`src/rtl/cpu_pkg.sv`:
```
// Shared CPU-side constants and the data-memory controller state encoding.
// Latency: n/a (package only).
// Backpressure: n/a (package only).
package cpu_pkg;

   localparam int DATA_W = 16;
   localparam int ADDR_W = 6;

   typedef enum logic [1:0] {
      IDLE      = 2'd0,
      READ_WAIT = 2'd1,
      RESP      = 2'd2
   } dmem_state_t;

endpackage : cpu_pkg

```
`src/rtl/dmem_ram.sv`:
```
// Single-port synchronous RAM, 2**ADDR_W x DATA_W, registered read, no reset.
// Latency: read data appears on o_rdata one edge after an enabled read.
// Backpressure: none; o_rdata holds until the next enabled read.
module dmem_ram #(
   parameter int DATA_W = cpu_pkg::DATA_W,
   parameter int ADDR_W = cpu_pkg::ADDR_W
) (
   input  logic              i_clock,
   input  logic              i_en,
   input  logic              i_we,
   input  logic [ADDR_W-1:0] i_addr,
   input  logic [DATA_W-1:0] i_wdata,
   output logic [DATA_W-1:0] o_rdata
);

   localparam int DEPTH = 2 ** ADDR_W;

   logic [DATA_W-1:0] r_mem [DEPTH];
   logic [DATA_W-1:0] r_rdata;

   // One access per enabled edge: write when i_we, otherwise capture read data
   always_ff @(posedge i_clock) begin
      if (i_en) begin
         if (i_we) begin
            r_mem[i_addr] <= i_wdata;
         end else begin
            r_rdata <= r_mem[i_addr];
         end
      end
   end

   assign o_rdata = r_rdata;

endmodule : dmem_ram

```
`src/rtl/data_mem_ctrl.sv`:
```
// Data-memory controller for the core's memory stage: RAM plus one MMIO debug register.
// Latency: store responds 1 edge after acceptance, load RD_LAT edges after acceptance.
// Backpressure: req_ready only in IDLE; held requests wait, nothing is queued.
module data_mem_ctrl #(
   parameter int DATA_W    = cpu_pkg::DATA_W,
   parameter int ADDR_W    = cpu_pkg::ADDR_W,
   parameter int RD_LAT    = 2,
   parameter int MMIO_ADDR = 63
) (
   input  logic              clock,
   input  logic              reset,
   input  logic              req_valid,
   output logic              req_ready,
   input  logic              req_we,
   input  logic [ADDR_W-1:0] req_addr,
   input  logic [DATA_W-1:0] req_wdata,
   output logic              rsp_valid,
   output logic [DATA_W-1:0] rsp_rdata,
   output logic [DATA_W-1:0] mmio_out
);

   import cpu_pkg::*;

   localparam int                CNT_W  = 4;
   localparam logic [CNT_W-1:0]  LD_CNT = CNT_W'(RD_LAT - 1);
   localparam logic [CNT_W-1:0]  ONE    = CNT_W'(1);
   localparam logic [ADDR_W-1:0] MMIO_A = ADDR_W'(MMIO_ADDR);

   dmem_state_t       r_state, w_state_nxt;
   logic [CNT_W-1:0]  r_cnt, w_cnt_nxt;
   logic              r_rsp_ld;     // access in flight is a load
   logic              r_rsp_mmio;   // access in flight targets the debug register
   logic [DATA_W-1:0] r_rsp_hold;   // last response value, held between pulses
   logic [DATA_W-1:0] r_mmio;
   logic              w_accept;
   logic              w_is_mmio;
   logic [DATA_W-1:0] w_ram_q;
   logic [DATA_W-1:0] w_rsp_dat;

   // Gating with reset keeps a request presented during reset from touching the RAM
   assign req_ready = (r_state == IDLE) && reset;
   assign w_accept  = req_valid && req_ready;
   assign w_is_mmio = (req_addr == MMIO_A);

   dmem_ram #(
      .DATA_W (DATA_W),
      .ADDR_W (ADDR_W)
   ) u_ram (
      .i_clock (clock),
      .i_en    (w_accept),
      .i_we    (req_we),
      .i_addr  (req_addr),
      .i_wdata (req_wdata),
      .o_rdata (w_ram_q)
   );

   // FSM state and wait counter
   always_ff @(posedge clock or negedge reset) begin
      if (!reset) begin
         r_state <= IDLE;
         r_cnt   <= '0;
      end else begin
         r_state <= w_state_nxt;
         r_cnt   <= w_cnt_nxt;
      end
   end

   // Next state: stores and single-cycle loads go straight to RESP, slower loads count down
   always_comb begin
      w_state_nxt = r_state;
      w_cnt_nxt   = r_cnt;
      case (r_state)
         IDLE: begin
            if (w_accept) begin
               if (req_we || (RD_LAT == 1)) begin
                  w_state_nxt = RESP;
               end else begin
                  w_state_nxt = READ_WAIT;
                  w_cnt_nxt   = LD_CNT;
               end
            end
         end
         READ_WAIT: begin
            if (r_cnt <= ONE) begin
               w_state_nxt = RESP;
               w_cnt_nxt   = '0;
            end else begin
               w_cnt_nxt = r_cnt - ONE;
            end
         end
         RESP: begin
            w_state_nxt = IDLE;
         end
         default: begin
            w_state_nxt = IDLE;
            w_cnt_nxt   = '0;
         end
      endcase
   end

   // Load data comes live from the RAM output register during RESP, held afterwards
   always_comb begin
      w_rsp_dat = r_rsp_hold;
      if ((r_state == RESP) && r_rsp_ld) begin
         w_rsp_dat = r_rsp_mmio ? r_mmio : w_ram_q;
      end
   end

   // Access attributes, held response value and the debug register
   always_ff @(posedge clock or negedge reset) begin
      if (!reset) begin
         r_rsp_ld   <= 1'b0;
         r_rsp_mmio <= 1'b0;
         r_rsp_hold <= '0;
         r_mmio     <= '0;
      end else begin
         if (w_accept) begin
            r_rsp_ld   <= !req_we;
            r_rsp_mmio <= w_is_mmio;
            if (req_we) begin
               r_rsp_hold <= req_wdata;
               if (w_is_mmio) begin
                  r_mmio <= req_wdata;
               end
            end
         end else if (r_state == RESP) begin
            r_rsp_hold <= w_rsp_dat;
         end
      end
   end

   assign rsp_valid = (r_state == RESP);
   assign rsp_rdata = w_rsp_dat;
   assign mmio_out  = r_mmio;

endmodule : data_mem_ctrl

```
`config.mk`:
```
export PLATFORM = ihp-sg13g2
export DESIGN_NAME = data_mem_ctrl
export DESIGN_NICKNAME = d
export VERILOG_FILES = /design/src/rtl/cpu_pkg.sv /design/src/rtl/dmem_ram.sv /design/src/rtl/data_mem_ctrl.sv
export SDC_FILE = /design/constraint.sdc
export NUM_CORES = 1
export LEC_CHECK = 0
export ABC_AREA = 1
export CAP_MARGIN = 15
export CORE_MARGIN = 20
export CORE_UTILIZATION = 50
export CTS_BUF_LIST = sg13g2_buf_16
export CTS_CLUSTER_SIZE = 7
export DETAILED_ROUTE_END_ITERATION = 7
export DONT_BUFFER_PORTS = 1
export PLACE_DENSITY = 0.72
export RECOVER_POWER = 50
export SYNTH_ARGS = -nofsm -noshare
export SYNTH_HDL_FRONTEND = slang
export SYNTH_SLANG_ARGS = --single-unit
```
`constraint.sdc`:
```
create_clock -name clock -period 2.2 [get_ports clock]
set_input_delay 0.22 -clock clock [delete_from_list [all_inputs] [get_ports clock]]
set_output_delay 0.22 -clock clock [all_outputs]
set_load 0.01 [all_outputs]
```
# [Yosys cells after proc, flatten, opt, wreduce, memory -nomap -nowiden]
# Memories as Yosys holds them, arrays and structs flattened. A register that Yosys moved wholly into a read port is not among the register bits.
# Index checks and enable logic that the tools add are counted.
[totals] regBits=40 ram_bits=1024 n_memories=1
[memory_table] name="u_ram.r_mem" depth=64 word_bits=16 read_ports=1 rd_ports_with_merged_regs=1 write_ports=1 line_no="dmem_ram.sv:18" rtl="logic [DATA_W-1:0] r_mem [DEPTH];"
[op_classes] n_addsub=1 magnitude_cmp=1 eq_ne=7 mux=16 bitwise=2 n_reduce_logical=11
[op_table] operator="16-bit 2-to-1 mux" count=5
[op_table] operator="4-bit 2-to-1 mux" count=3
[op_table] operator="4-bit one-hot mux with 3 select lines" count=1
[op_table] operator="6-bit == test (second input constant)" count=1
[op_table] operator="2-bit 2-to-1 mux" count=3
[op_table] operator="2-bit != test (second input constant)" count=3
[op_table] operator="2-bit AND reduction" count=3
[op_table] operator="3-bit AND reduction" count=2
[op_table] operator="4-bit by 1-bit <= comparator with 1-bit output (second input constant)" count=1
[op_table] operator="2-bit one-hot mux with 2 select lines" count=1
[op_table] operator="4-bit by 1-bit subtractor with 4-bit output (second input constant)" count=1
[op_table] operator="1-bit logical AND" count=3
[op_table] operator="1-bit 2-to-1 mux" count=3
[op_table] operator="2-bit by 1-bit == test with 1-bit output (second input constant)" count=1
[op_table] operator="2-bit == test (second input constant)" count=1
[op_table] operator="2-bit zero test" count=1
[op_table] operator="2-bit by 1-bit != test with 1-bit output (second input constant)" count=1
[op_table] operator="1-bit inverter" count=2
[op_table] operator="2-bit nonzero test" count=1
[op_table] operator="1-bit zero test" count=1

# [Longest topological paths before layout]
# Gate-level depths: netlist of the first run.
[logic_depth] depth_word=5 ltp_mapped=17 mapped_depth_nobuf=12

# [Hierarchy]
# A second synthesis of the first run with hierarchy kept.
[unflattened] hier_cells=6242 area_unflattened_um2=99869.0
[by_module_without_submodules] mod="dmem_ram" n_inst=1 cells_each=5893 area_each_um2=95556.1 seq_area_each_um2=50948.4
[by_module_without_submodules] mod="data_mem_ctrl" n_inst=1 cells_each=349 area_each_um2=4312.8 seq_area_each_um2=1959.6

# [Worst setup path after synthesis of the first run]
# Ideal clock, no wire load.
[synth_path] path_kind="input-to-reg" start="in req_addr[0]" end="mem u_ram.r_mem[30][4]" setup_time_ns=0.126 t_arrival_ns=1.217 slack_ns=0.856 stages=14 cell_sequence="buf_16 > inv_2 > buf_8 > nor2b_2 > buf_8 > buf_16 > buf_8 > nor2b_2 > buf_8 > nand2_2 > buf_4 > buf_8 > nand2_1 > o21ai_1"
[synth_lines] item="start: declaration" line_no="data_mem_ctrl.sv:15" rtl="input logic [ADDR_W-1:0] req_addr,"
[synth_lines] item="end: declaration" line_no="dmem_ram.sv:18"
# No word-level cell before the write port.

# [Worst setup path after layout of the first run]
[layout_path] start="reg r_state[0]" end="mem u_ram.r_mem[60][13]"
[layout_via] elab_chain_cells=5
[layout_rtl] item="start: declaration" line_no="data_mem_ctrl.sv:29" rtl="dmem_state_t r_state, w_state_nxt;"
[layout_rtl] item="start signal: assignment" line_no="data_mem_ctrl.sv:63" rtl="r_state <= w_state_nxt;"
[layout_rtl] item="2-bit zero test" line_no="data_mem_ctrl.sv:41" rtl="assign req_ready = (r_state == IDLE) && reset;"
[layout_rtl] item="1-bit logical AND" line_no="data_mem_ctrl.sv:41"
[layout_rtl] item="net req_ready" line_no="data_mem_ctrl.sv:13" rtl="output logic req_ready,"
[layout_rtl] item="1-bit logical AND" line_no="data_mem_ctrl.sv:42" rtl="assign w_accept = req_valid && req_ready;"
[layout_rtl] item="1-bit 2-to-1 mux" line_no="dmem_ram.sv:23" rtl="if (i_en) begin"
[layout_rtl] item="1-bit 2-to-1 mux (implied by the code)" line_no="dmem_ram.sv:25" rtl="r_mem[i_addr] <= i_wdata;"
# The timed path passes the listed nets, and every way through them passes these cells.

==> run metrics, run 1 <==
Max Fclk slightly below 500 MHz; I/O Pins 60; Metal3 Wirelength ~110 mm; DRC Markers 0; clock root buffer master buf_16; max-fanout violation count 2; postcts setup bufs 0; startpoint types register; Syn-to-layout area delta 15.2%; die height between 400 and 500 um; CTS Buf Count ~200; clock insertion delay at the later pin of the skew report around 420 ps; CP Max Fanout 8; via count approximately 46000; peak supply drop 35.8 mV; final core occ about 60%; synth top area cells dfrbpq_1 (53%), nand2_1 (14%), o21ai_1 (11%), nand2_2 (6.1%), buf_8 (5.9%); IO buf count 0; cells after synthesis a little over 6000; net switching power between 0.008 and 0.009 W; HPWL Detailed approximately 170 mm; post-synthesis sequential area ratio a little over half; Metal2 Routed Length 111 mm; status finished with violations; largest net degree at the start of global routing 214; Hold/Removal Path Class primary input to register; vias in the first global route 44400; die area 0.237 mm^2; initial DRC count ~3000; Final setup violation count 0; final wirelength approximately 230 mm; Fin Hold WS around 140 ps; CTS tree done; max_cap viols 0; synth warn 1; Overflow after GRT 0; Top Metal Used Metal5; Layout Nets a little under 8000; Yosys cell types 26; Die Wd 487 um; initial antenna violation count 2; endpoints failing hold 0; crit path DAT 2340 ps; CTS max path bufs 4; share of layout cells above drive strength 1 12.2%; clk sink count between 1000 and 1500; drt wl/cell around 30 um; core area 0.197 mm^2; Worst-Margin Slew 807 ps; Netlist Area Pre-Place between 0.09 and 0.1 mm^2; Metal4 routed WL ~15 mm; Leakage Power 5820 nW; sw frac 17.2%; sequential share of power between 50% and 60%; Pwr Total slightly above 0.05 W; most common cell in the netlist nand2_1; post-DR vias/cell roughly 5.9; Yosys top cell area share 53.0%; Int Power approximately 0.043 W; Crit Path Class register to register; Final GP Congestion roughly 0.51; setup TNS 0 ps; worst clock skew roughly 18 ps; Yosys top cell by area dfrbpq_1; dpl cells roughly 7500; Pre-antenna DRT Iters 5; failing checks fanout limit; H-tree Lvls 5; Rows ~120; combinational power share under 10%; Yosys reg bits 1080; Slew Limit Headroom around two thirds; syn avg cell area approximately 16 um^2; Synth Flop Type dfrbpq_1; All-Layer GR Usage between 10% and 20%; clock network power share 39.4%; post-route antenna net violation count 0; Post-Layout Cell Count approximately 7700; first-pass GRT wire length 340 mm; final period utilization roughly 94%; Slew Limit Fails 0; RSZ-0062 raised after global routing false; n_taps 0; required time of the critical path 2480 ps; crit end category register; synth cell count leaders nand2_1 (1890), o21ai_1 (1161), dfrbpq_1 (1080); final period demand of the worst path 2060 ps; clk slew on worst S/H paths 20 ps; Initial Utilization approximately half; pwr/cell area 450 mW/mm^2
==> final cells by class <==
cell class	count	area [um^2]
tie	1040	7550
timing repair buffer	871	7710
fill	10400	82300
antenna	8	43.5
multi-input combinational	4337	36400
sequential	1080	52900
clock buffer	210	9530
inverter	180	1000
==> path summary, 6_finish.rpt <==
path / from / endpoint / slack (ps) / cells past startpoint
setup / recovery: r_state[0] / u_ram.r_mem[60][13] / 140 / 12
hold / removal: reset / r_rsp_ld / 140 / 4
max in group asynchronous: reset / r_rsp_hold[4] / 1120 / 4
setup reg to reg: r_state[0] / u_ram.r_mem[60][13] / 140 / 12
min in group asynchronous: reset / r_rsp_hold[14] / 510 / 2
hold reg to reg: r_cnt[3] / r_cnt[3] / 280 / 2
==> power groups by stage <==
stage / clock network (W) / logic (W) / registers, W
finish: 0.0204 / 0.00264 / 0.0287
global route: 0.0212 / 0.00293 / 0.0288
CTS: 0.0204 / 0.00258 / 0.0287
detailed placement: 0 / 0.00252 / 0.0289
global placement: 0 / 0.00245 / 0.0289
floorplan: 0 / 0.00181 / 0.0287
==> what timing repair did <==
action | in CTS | in global routing
endpoints found under the hold margin | 93 | 0
resized for setup | 0 | 1
hold buffers | 19 | 0
setup endpoints to repair | 0 | 14
==> sequential cells by signal, indices dropped and copies added, names as in the netlist <==
| register | cells |
|---|---|
| u_ram.r_mem | 1024 |
| mmio_out | 16 |
| r_rsp_hold | 16 |
| u_ram.o_rdata | 16 |
| r_cnt | 4 |
| r_state | 2 |
| r_rsp_ld | 1 |
| r_rsp_mmio | 1 |
==> logic make-up after synthesis <==
family	synth area share, %
multiplexers	0.0182
other	0.00727
AND/OR/NAND/NOR	25.2
flip-flops	53.0
buffers and inverters	10.4
AO/OA/AOI/OAI	11.4
==> metrics by stage <==
stage	setup slack (ps)	instance area (um^2)
2_1_floorplan	856	107000
3_3_place_gp	-240	106000
3_5_place_dp	-348	106000
4_1_cts	85.3	115000
5_1_grt	3.81	115000
6_report	140	115000
==> cells in the final DEF, fill, tap and decap left out, types with 2 or more instances in the layout <==
master	count
a21oi_1	44
a22oi_1	39
antennanp	8
buf_1	653
buf_16	211
buf_2	111
buf_4	49
buf_8	38
dfrbpq_1	1080
dlygate4sd3_1	19
inv_1	175
inv_2	4
nand2_1	1935
nand2_2	514
nand3_1	299
nor2_1	293
nor2_2	8
nor2b_1	13
nor2b_2	2
nor3_1	22
nor3_2	3
o21ai_1	1161
tiehi	1040
==> critical path, stage by stage (launching register included) <==
cell and delay (ps):
dfrbpq_1 210, nor2_2 80, inv_2 40, nor2b_2 100, nand2_2 90, nor2_2 170
inv_8 90, nor2_1 160, buf_8 140, nand2_1 290, buf_1 220, buf_1 200
o21ai_1 130
==> layer usage <==
layer	up-vias	track usage [%]
Metal1	22700	-
Metal2	21200	28.8
Metal3	1698	20.8
Metal4	25	0.862
Metal5	-	0.0498
Power figures use the tool's default switching activity.
==> run 2, diff against run 1 <==
- CORE_MARGIN: 20 -> 22
==> run 2 against run 1 <==
The flow still finishes with violations (fanout limit). Critical path depth is the same. Die area grew 1.6%. Final cell count shrank 0.35%. Clock-buffer cell count is the same. Worst hold slack lost 6.3 ps. Via count grew 0.56%. Flip-flop and latch count is the same. Wire length shrank 0.39%. Fmax grew 1.3%. Cell area shrank 0.31%. Sequential power is essentially flat. Clock skew shrank 4.2 ps. Critical path type unchanged. Critical endpoint is now u_ram.r_mem[61][12]. Highest routed layer unchanged.
==> run metrics, run 2 (synthesis results as in run 1) <==
crit path DAT 2320 ps (-20 ps); most frequent cells in the layout nand2_1 (1921), o21ai_1 (1161), dfrbpq_1 (1080); max reg flops 1024 (unchanged); required time of the critical path 2490 ps (about the same); Slew Limit Fails 0 (unchanged); worst r2r path cells 12 (unchanged); RSZ-0062 raised after global routing false; clock root buffer master buf_16; max-fanout violation count 1 (-1); clk sink count 1080 (unchanged); net switching power 0.00887 W (-0.55%); first-pass GRT wire length 340 mm (-0.23%); max_cap viols 0 (unchanged); failing checks fanout limit; endpoints failing hold 0 (unchanged); CTS tree done; worst reg2reg path endpoint u_ram.r_mem[61][12]; Post-Layout Cell Count 7699 (-0.35%); sink of the worst hold path u_ram.o_rdata[13]; All-Layer GR Usage 12.1% (-0.32 points); DP Worst Slack -234 ps (+115 ps); Fin Hold WS 134 ps (-6.33 ps); clock network power share 39.4% (about the same); worst clock skew 14.1 ps (-4.22 ps); initial antenna violation count 2 (unchanged); IO buf count 0 (unchanged); startpoint types register; via count 45900 (+0.56%); GR peak layer Metal2; post-DR vias/cell 5.96 (+0.91%); combinational power share 5.1% (about the same); most common cell after layout, fill and taps aside nand2_1; final period utilization 92.4% (-1.2 points); H-tree Lvls 5 (unchanged); final wirelength 233 mm (-0.39%); min-delay src req_we; HPWL Detailed 174 mm (+0.15%); Metal3 Use GR 20.0% (-0.77 points); vias in the first global route 44500 (+0.034%); DRC Markers 0 (unchanged); worst hold path cell count 4 (unchanged); R2R Setup Slk 170 ps (+30 ps); Overflow after GRT 0 (unchanged); crit end category register; Final GP Congestion 0.518 (+0.88%); Rows 118 (+0.85%); Syn-to-layout area delta 14.9%; Int Power 0.0429 W (about the same); Finished Cell Area 0.115 mm^2 (-0.31%); die height 491 um (+0.82%); RR Startpoint r_state[0]; Slew Limit Headroom 76.8% (+9.0 points); die area 0.241 mm^2 (+1.6%); CTS max path bufs 4 (unchanged); Metal4 GRT Util 0.642% (-0.22 points); clk slew on worst S/H paths 20 ps (about the same); status finished with violations; clock insertion delay at the later pin of the skew report 420 ps (about the same); dpl cell area 0.105 mm^2 (-0.55%); Worst-Margin Slew 581 ps (-226 ps); largest net degree at the start of global routing 214 (unchanged); setup ws final 166 ps (+26.6 ps); Max Fclk 492 MHz (+1.3%); sw frac 17.1% (-0.075 points); largest register by flop count u_ram.r_mem; GR Util Metal2 28.6% (-0.19 points); Initial Utilization 50.2% (-0.43 points); Final setup violation count 0 (unchanged); initial DRC count 3047 (+3.1%); n_taps 0 (unchanged); core area 0.199 mm^2 (+0.85%); Crit Path Class register to register; Die Wd 491 um (+0.82%); setup TNS 0 ps (unchanged); CP Max Fanout 8 (unchanged); Layout Nets 7719 (-0.27%); CTS Buf Count 204 (unchanged); filler cell count 10500 (+1.0%); share of layout cells above drive strength 1 12.2% (-0.032 points); Hold/Removal Path Class primary input to register; peak supply drop 28.7 mV (-20%); sequential share of power 55.5% (about the same); Pre-antenna DRT Iters 5 (unchanged); I/O Pins 60 (unchanged); dpl cells 7456 (-0.35%); pwr/cell area 451 mW/mm^2 (+0.20%); drt wl/cell 30.2 um (about the same); Leakage Power 5940 nW (+2.2%); post-route antenna net violation count 0 (unchanged); final period demand of the worst path 2030 ps (-26.6 ps)
==> run 2: cell types whose count changed in the layout (fill, tap and decap cells not counted), sizes merged <==
cell | before | now
buf | 1062 | 1041
antennanp | 8 | 2
==> run 2: layout make-up <==
type                    instances  area, um^2  share of cell area (%)
diodes                          2        10.9                 0.00949
clock buffers                 210        9530                    8.30
inverters                     180         998                   0.870
multi-input cells            4337       36400                    31.7
flip-flops and latches       1080       52900                    46.1
tie cells                    1040        7550                    6.58
repair buffers                850        7330                    6.39
==> run 2: worst max-delay path: stages, from the launching register on <==
cell	delay, ps
dfrbpq_1	200
nor2_1	70
inv_1	60
nor2b_2	100
nand2_2	80
nor2_2	170
inv_8	90
buf_1	150
nor2_2	80
buf_2	170
nand2_1	340
buf_1	250
o21ai_1	130
==> run 2: repair_timing <==
item | 4_1_cts | 5_1_grt
hold buffers | 19 | 0
setup endpoints to repair | 0 | 11
endpoints found under the hold margin | 101 | 0
setup buffers | 0 | 6
gates resized for setup | 0 | 1
==> run 2: stage by stage <==
step / power [W] / utilization, %
floorplan: 0.0305 / -
global placement: 0.0313 / 52.7
global route: 0.0528 / 57.6
finish: 0.0518 / 57.6
detailed placement: 0.0314 / 52.7
CTS: 0.0517 / 57.7
==> run 2: routing by layer <==
layer	up-vias	routed length, um
Metal3	1735	106000
Metal4	31	14900
Metal1	22700	-
Metal5	-	369
Metal2	21400	112000
==> run 2: worst max path at each step <==
| stage | start | endpoint | slack (ps) | depth (start not counted) |
|---|---|---|---|---|
| after CTS | r_state[0] | u_ram.r_mem[19][9] | 140 | 12 |
| after detailed placement | req_addr[0] | u_ram.o_rdata[7] | -230 | 12 |
| final | r_state[0] | u_ram.r_mem[61][12] | 170 | 12 |
| after floorplan | req_addr[0] | u_ram.r_mem[30][4] | 860 | 14 |
| after global placement | req_addr[0] | u_ram.o_rdata[7] | -200 | 12 |
| after global routing | r_state[0] | u_ram.r_mem[20][15] | 30 | 11 |
==> run 2: power by group through the flow <==
stage	sequential (W)	clock, W	combinational [W]
after floorplan	0.0287	0	0.00181
after global placement	0.0289	0	0.00242
after detailed placement	0.0289	0	0.00249
after CTS	0.0288	0.0204	0.00255
after global routing	0.0288	0.0211	0.00290
final	0.0288	0.0204	0.00262
==> run 3, diff against run 2 <==
- CELL_PAD_IN_SITES_DETAIL_PLACEMENT: unset -> 0
- CELL_PAD_IN_SITES_GLOBAL_PLACEMENT: unset -> 1
- CTS_BUF_LIST: sg13g2_buf_16 -> sg13g2_buf_8
- PLACE_DENSITY: 0.72 -> 0.85
==> run 3 against run 2 <==
The flow still finishes with violations (fanout limit). Non-clock buffer count rose by 45. Sequential power about the same. Flip-flop and latch count unchanged. Critical path depth stayed put. Sequential share of layout area is 1.4 points higher. Clock skew up 1.4 ps. Final cell count rose by 0.66%. Die area is the same. Global-route usage grew 0.076 points. Critical path type unchanged. Critical endpoint is now u_ram.r_mem[37][0]. Largest power group unchanged.
==> run metrics, run 3 (synthesis results as in run 1) <==
failing checks fanout limit; H-tree Lvls 5 (unchanged); CTS Buf Count 204 (unchanged); most frequent cells in the layout nand2_1 (1928), o21ai_1 (1161), dfrbpq_1 (1080); Final setup violation count 0 (unchanged); Layout Nets 7764 (+0.58%); IO buf count 0 (unchanged); RSZ-0062 raised after global routing false; final core occ 55.9% (-1.7 points); post_cts resized 0 (unchanged); max reg flops 1024 (unchanged); final period demand of the worst path 2030 ps (-6.55 ps); core area 0.199 mm^2 (unchanged); final period utilization 92.1% (-0.30 points); crit path DAT 2360 ps (+40 ps); Slew Limit Fails 0 (unchanged); status finished with violations; Syn-to-layout area delta 11.4%; max-fanout violation count 1 (unchanged); Leakage Power 5970 nW (+0.56%); startpoint types register; Fin Hold WS 52.4 ps (-82.1 ps); area of the multi-input gates 0.0364 mm^2 (about the same); Pre-antenna DRT Iters 5 (unchanged); largest register by flop count u_ram.r_mem; peak supply drop 16.7 mV (-42%); CTS max path bufs 4 (unchanged); most common cell after layout, fill and taps aside nand2_1; via count 45100 (-1.7%); filler cell count 11100 (+5.7%); required time of the critical path 2530 ps (+40 ps); Die Wd 491 um (unchanged); All-Layer GR Usage 12.2% (+0.076 points); vias in the first global route 44300 (-0.41%); Rows 118 (unchanged); Max Fclk 493 MHz (+0.32%); clk sink count 1080 (unchanged); worst clock skew 15.5 ps (+1.40 ps); I/O Pins 60 (unchanged); DRC Markers 0 (unchanged); Worst-Margin Slew 670 ps (+89.4 ps); HPWL Detailed 177 mm (+1.8%); sequential cell area 0.0529 mm^2 (unchanged); pwr/cell area 393 mW/mm^2 (-13%); max_cap viols 0 (unchanged); post-DR vias/cell 5.82 (-2.4%); CTS tree done; share of layout cells above drive strength 1 13.0% (+0.83 points); Initial Utilization 50.2% (unchanged); die height 491 um (unchanged); clock insertion delay at the later pin of the skew report 480 ps (+60 ps); post-route antenna net violation count 0 (unchanged); initial antenna violation count 3 (+1); endpoints failing hold 0 (unchanged); CP Max Fanout 8 (unchanged); Pwr Total 0.0438 W (-15%); initial DRC count 2808 (-7.8%); slowest stage cell on the critical path nand2_1; Post-Layout Cell Count 7750 (+0.66%); n_taps 0 (unchanged); die area 0.241 mm^2 (unchanged); DP Worst Slack -79.7 ps (+154 ps); Overflow after GRT 0 (unchanged); dpl cells 7503 (+0.63%); clock root buffer master buf_8; final wirelength 233 mm (+0.27%); largest net degree at the start of global routing 214 (unchanged); drt wl/cell 30.1 um (-0.39%); Final GP Congestion 0.501 (-3.4%); postcts setup bufs 0 (unchanged); Slew Limit Headroom 73.3% (-3.6 points); clk slew on worst S/H paths 30 ps (about the same); first-pass GRT wire length 339 mm (-0.18%); CP peak stage delay 290 ps (-50 ps); crit end category register; setup ws final 173 ps (+6.55 ps); CP cell instances nor2_2 > inv_2 > nor2b_2 > nand2_2 > nor2_2 > inv_8 > buf_1 > nor2_1 > buf_8 > nand2_1 > buf_1 > o21ai_1; Crit Path Class register to register; Hold/Removal Path Class primary input to register
## run 3: cell count changes in the layout (fill, tap and decap cells not counted), sizes merged
cell         delta
buf            +41
antennanp       +6
dlygate4sd3     +3
inv             +1
## run 3: area by class of cell
| type | instances | share of cell area (%) |
|---|---|---|
| flip-flops and latches | 1080 | 47.5 |
| repair buffers | 895 | 7.61 |
| tie cells | 1040 | 6.78 |
| multi-input cells | 4337 | 32.7 |
| inverters | 180 | 0.900 |
| diodes | 8 | 0.0391 |
| clock inverters | 1 | 0.00978 |
| clock buffers | 209 | 4.43 |
## run 3: where the power goes
group	switching, W	internal, W
sequential	0.000560	0.0282
combinational	0.00178	0.000826
clock	0.00543	0.00700
total	0.00777	0.0360
## run 3: path summary, 6_finish.rpt
path | from | endpoint | slack, ps | cells past startpoint
max in group asynchronous | reset | r_rsp_ld | 1290 | 4
setup / recovery | r_state[0] | u_ram.r_mem[37][0] | 170 | 12
setup reg to reg | r_state[0] | u_ram.r_mem[37][0] | 170 | 12
hold reg to reg | r_cnt[2] | r_cnt[2] | 290 | 1
min in group asynchronous | reset | r_cnt[3] | 590 | 3
hold / removal | req_addr[5] | u_ram.r_mem[7][8] | 50 | 3
## run 3: what timing repair did
item                                    in CTS  in global routing
endpoints found under the hold margin       97                  1
hold buffers                                21                  1
endpoints found under the setup margin       0                  2
## run 3: worst max-delay path: cells and delay by family, from the launching register on
family,cells,cell delay [ps]
AOI/OAI and AO/OA,1,130
buffers and inverters,5,640
DFF,1,210
and+or+nand+nor,6,900
## run 3: per-stage QoR
step | instance area, um^2 | setup TNS (ps)
floorplan | 107000 | 0
global placement | 107000 | -215
detailed placement | 107000 | -137
CTS | 112000 | 0
global route | 111000 | 0
finish | 111000 | 0
## run 3: routing by layer
| layer | track usage [%] | wire [um] |
|---|---|---|
| Metal5 | 0.0390 | 484 |
| Metal4 | 0.429 | 11000 |
| Metal3 | 20.4 | 107000 |
| Metal2 | 28.7 | 115000 |
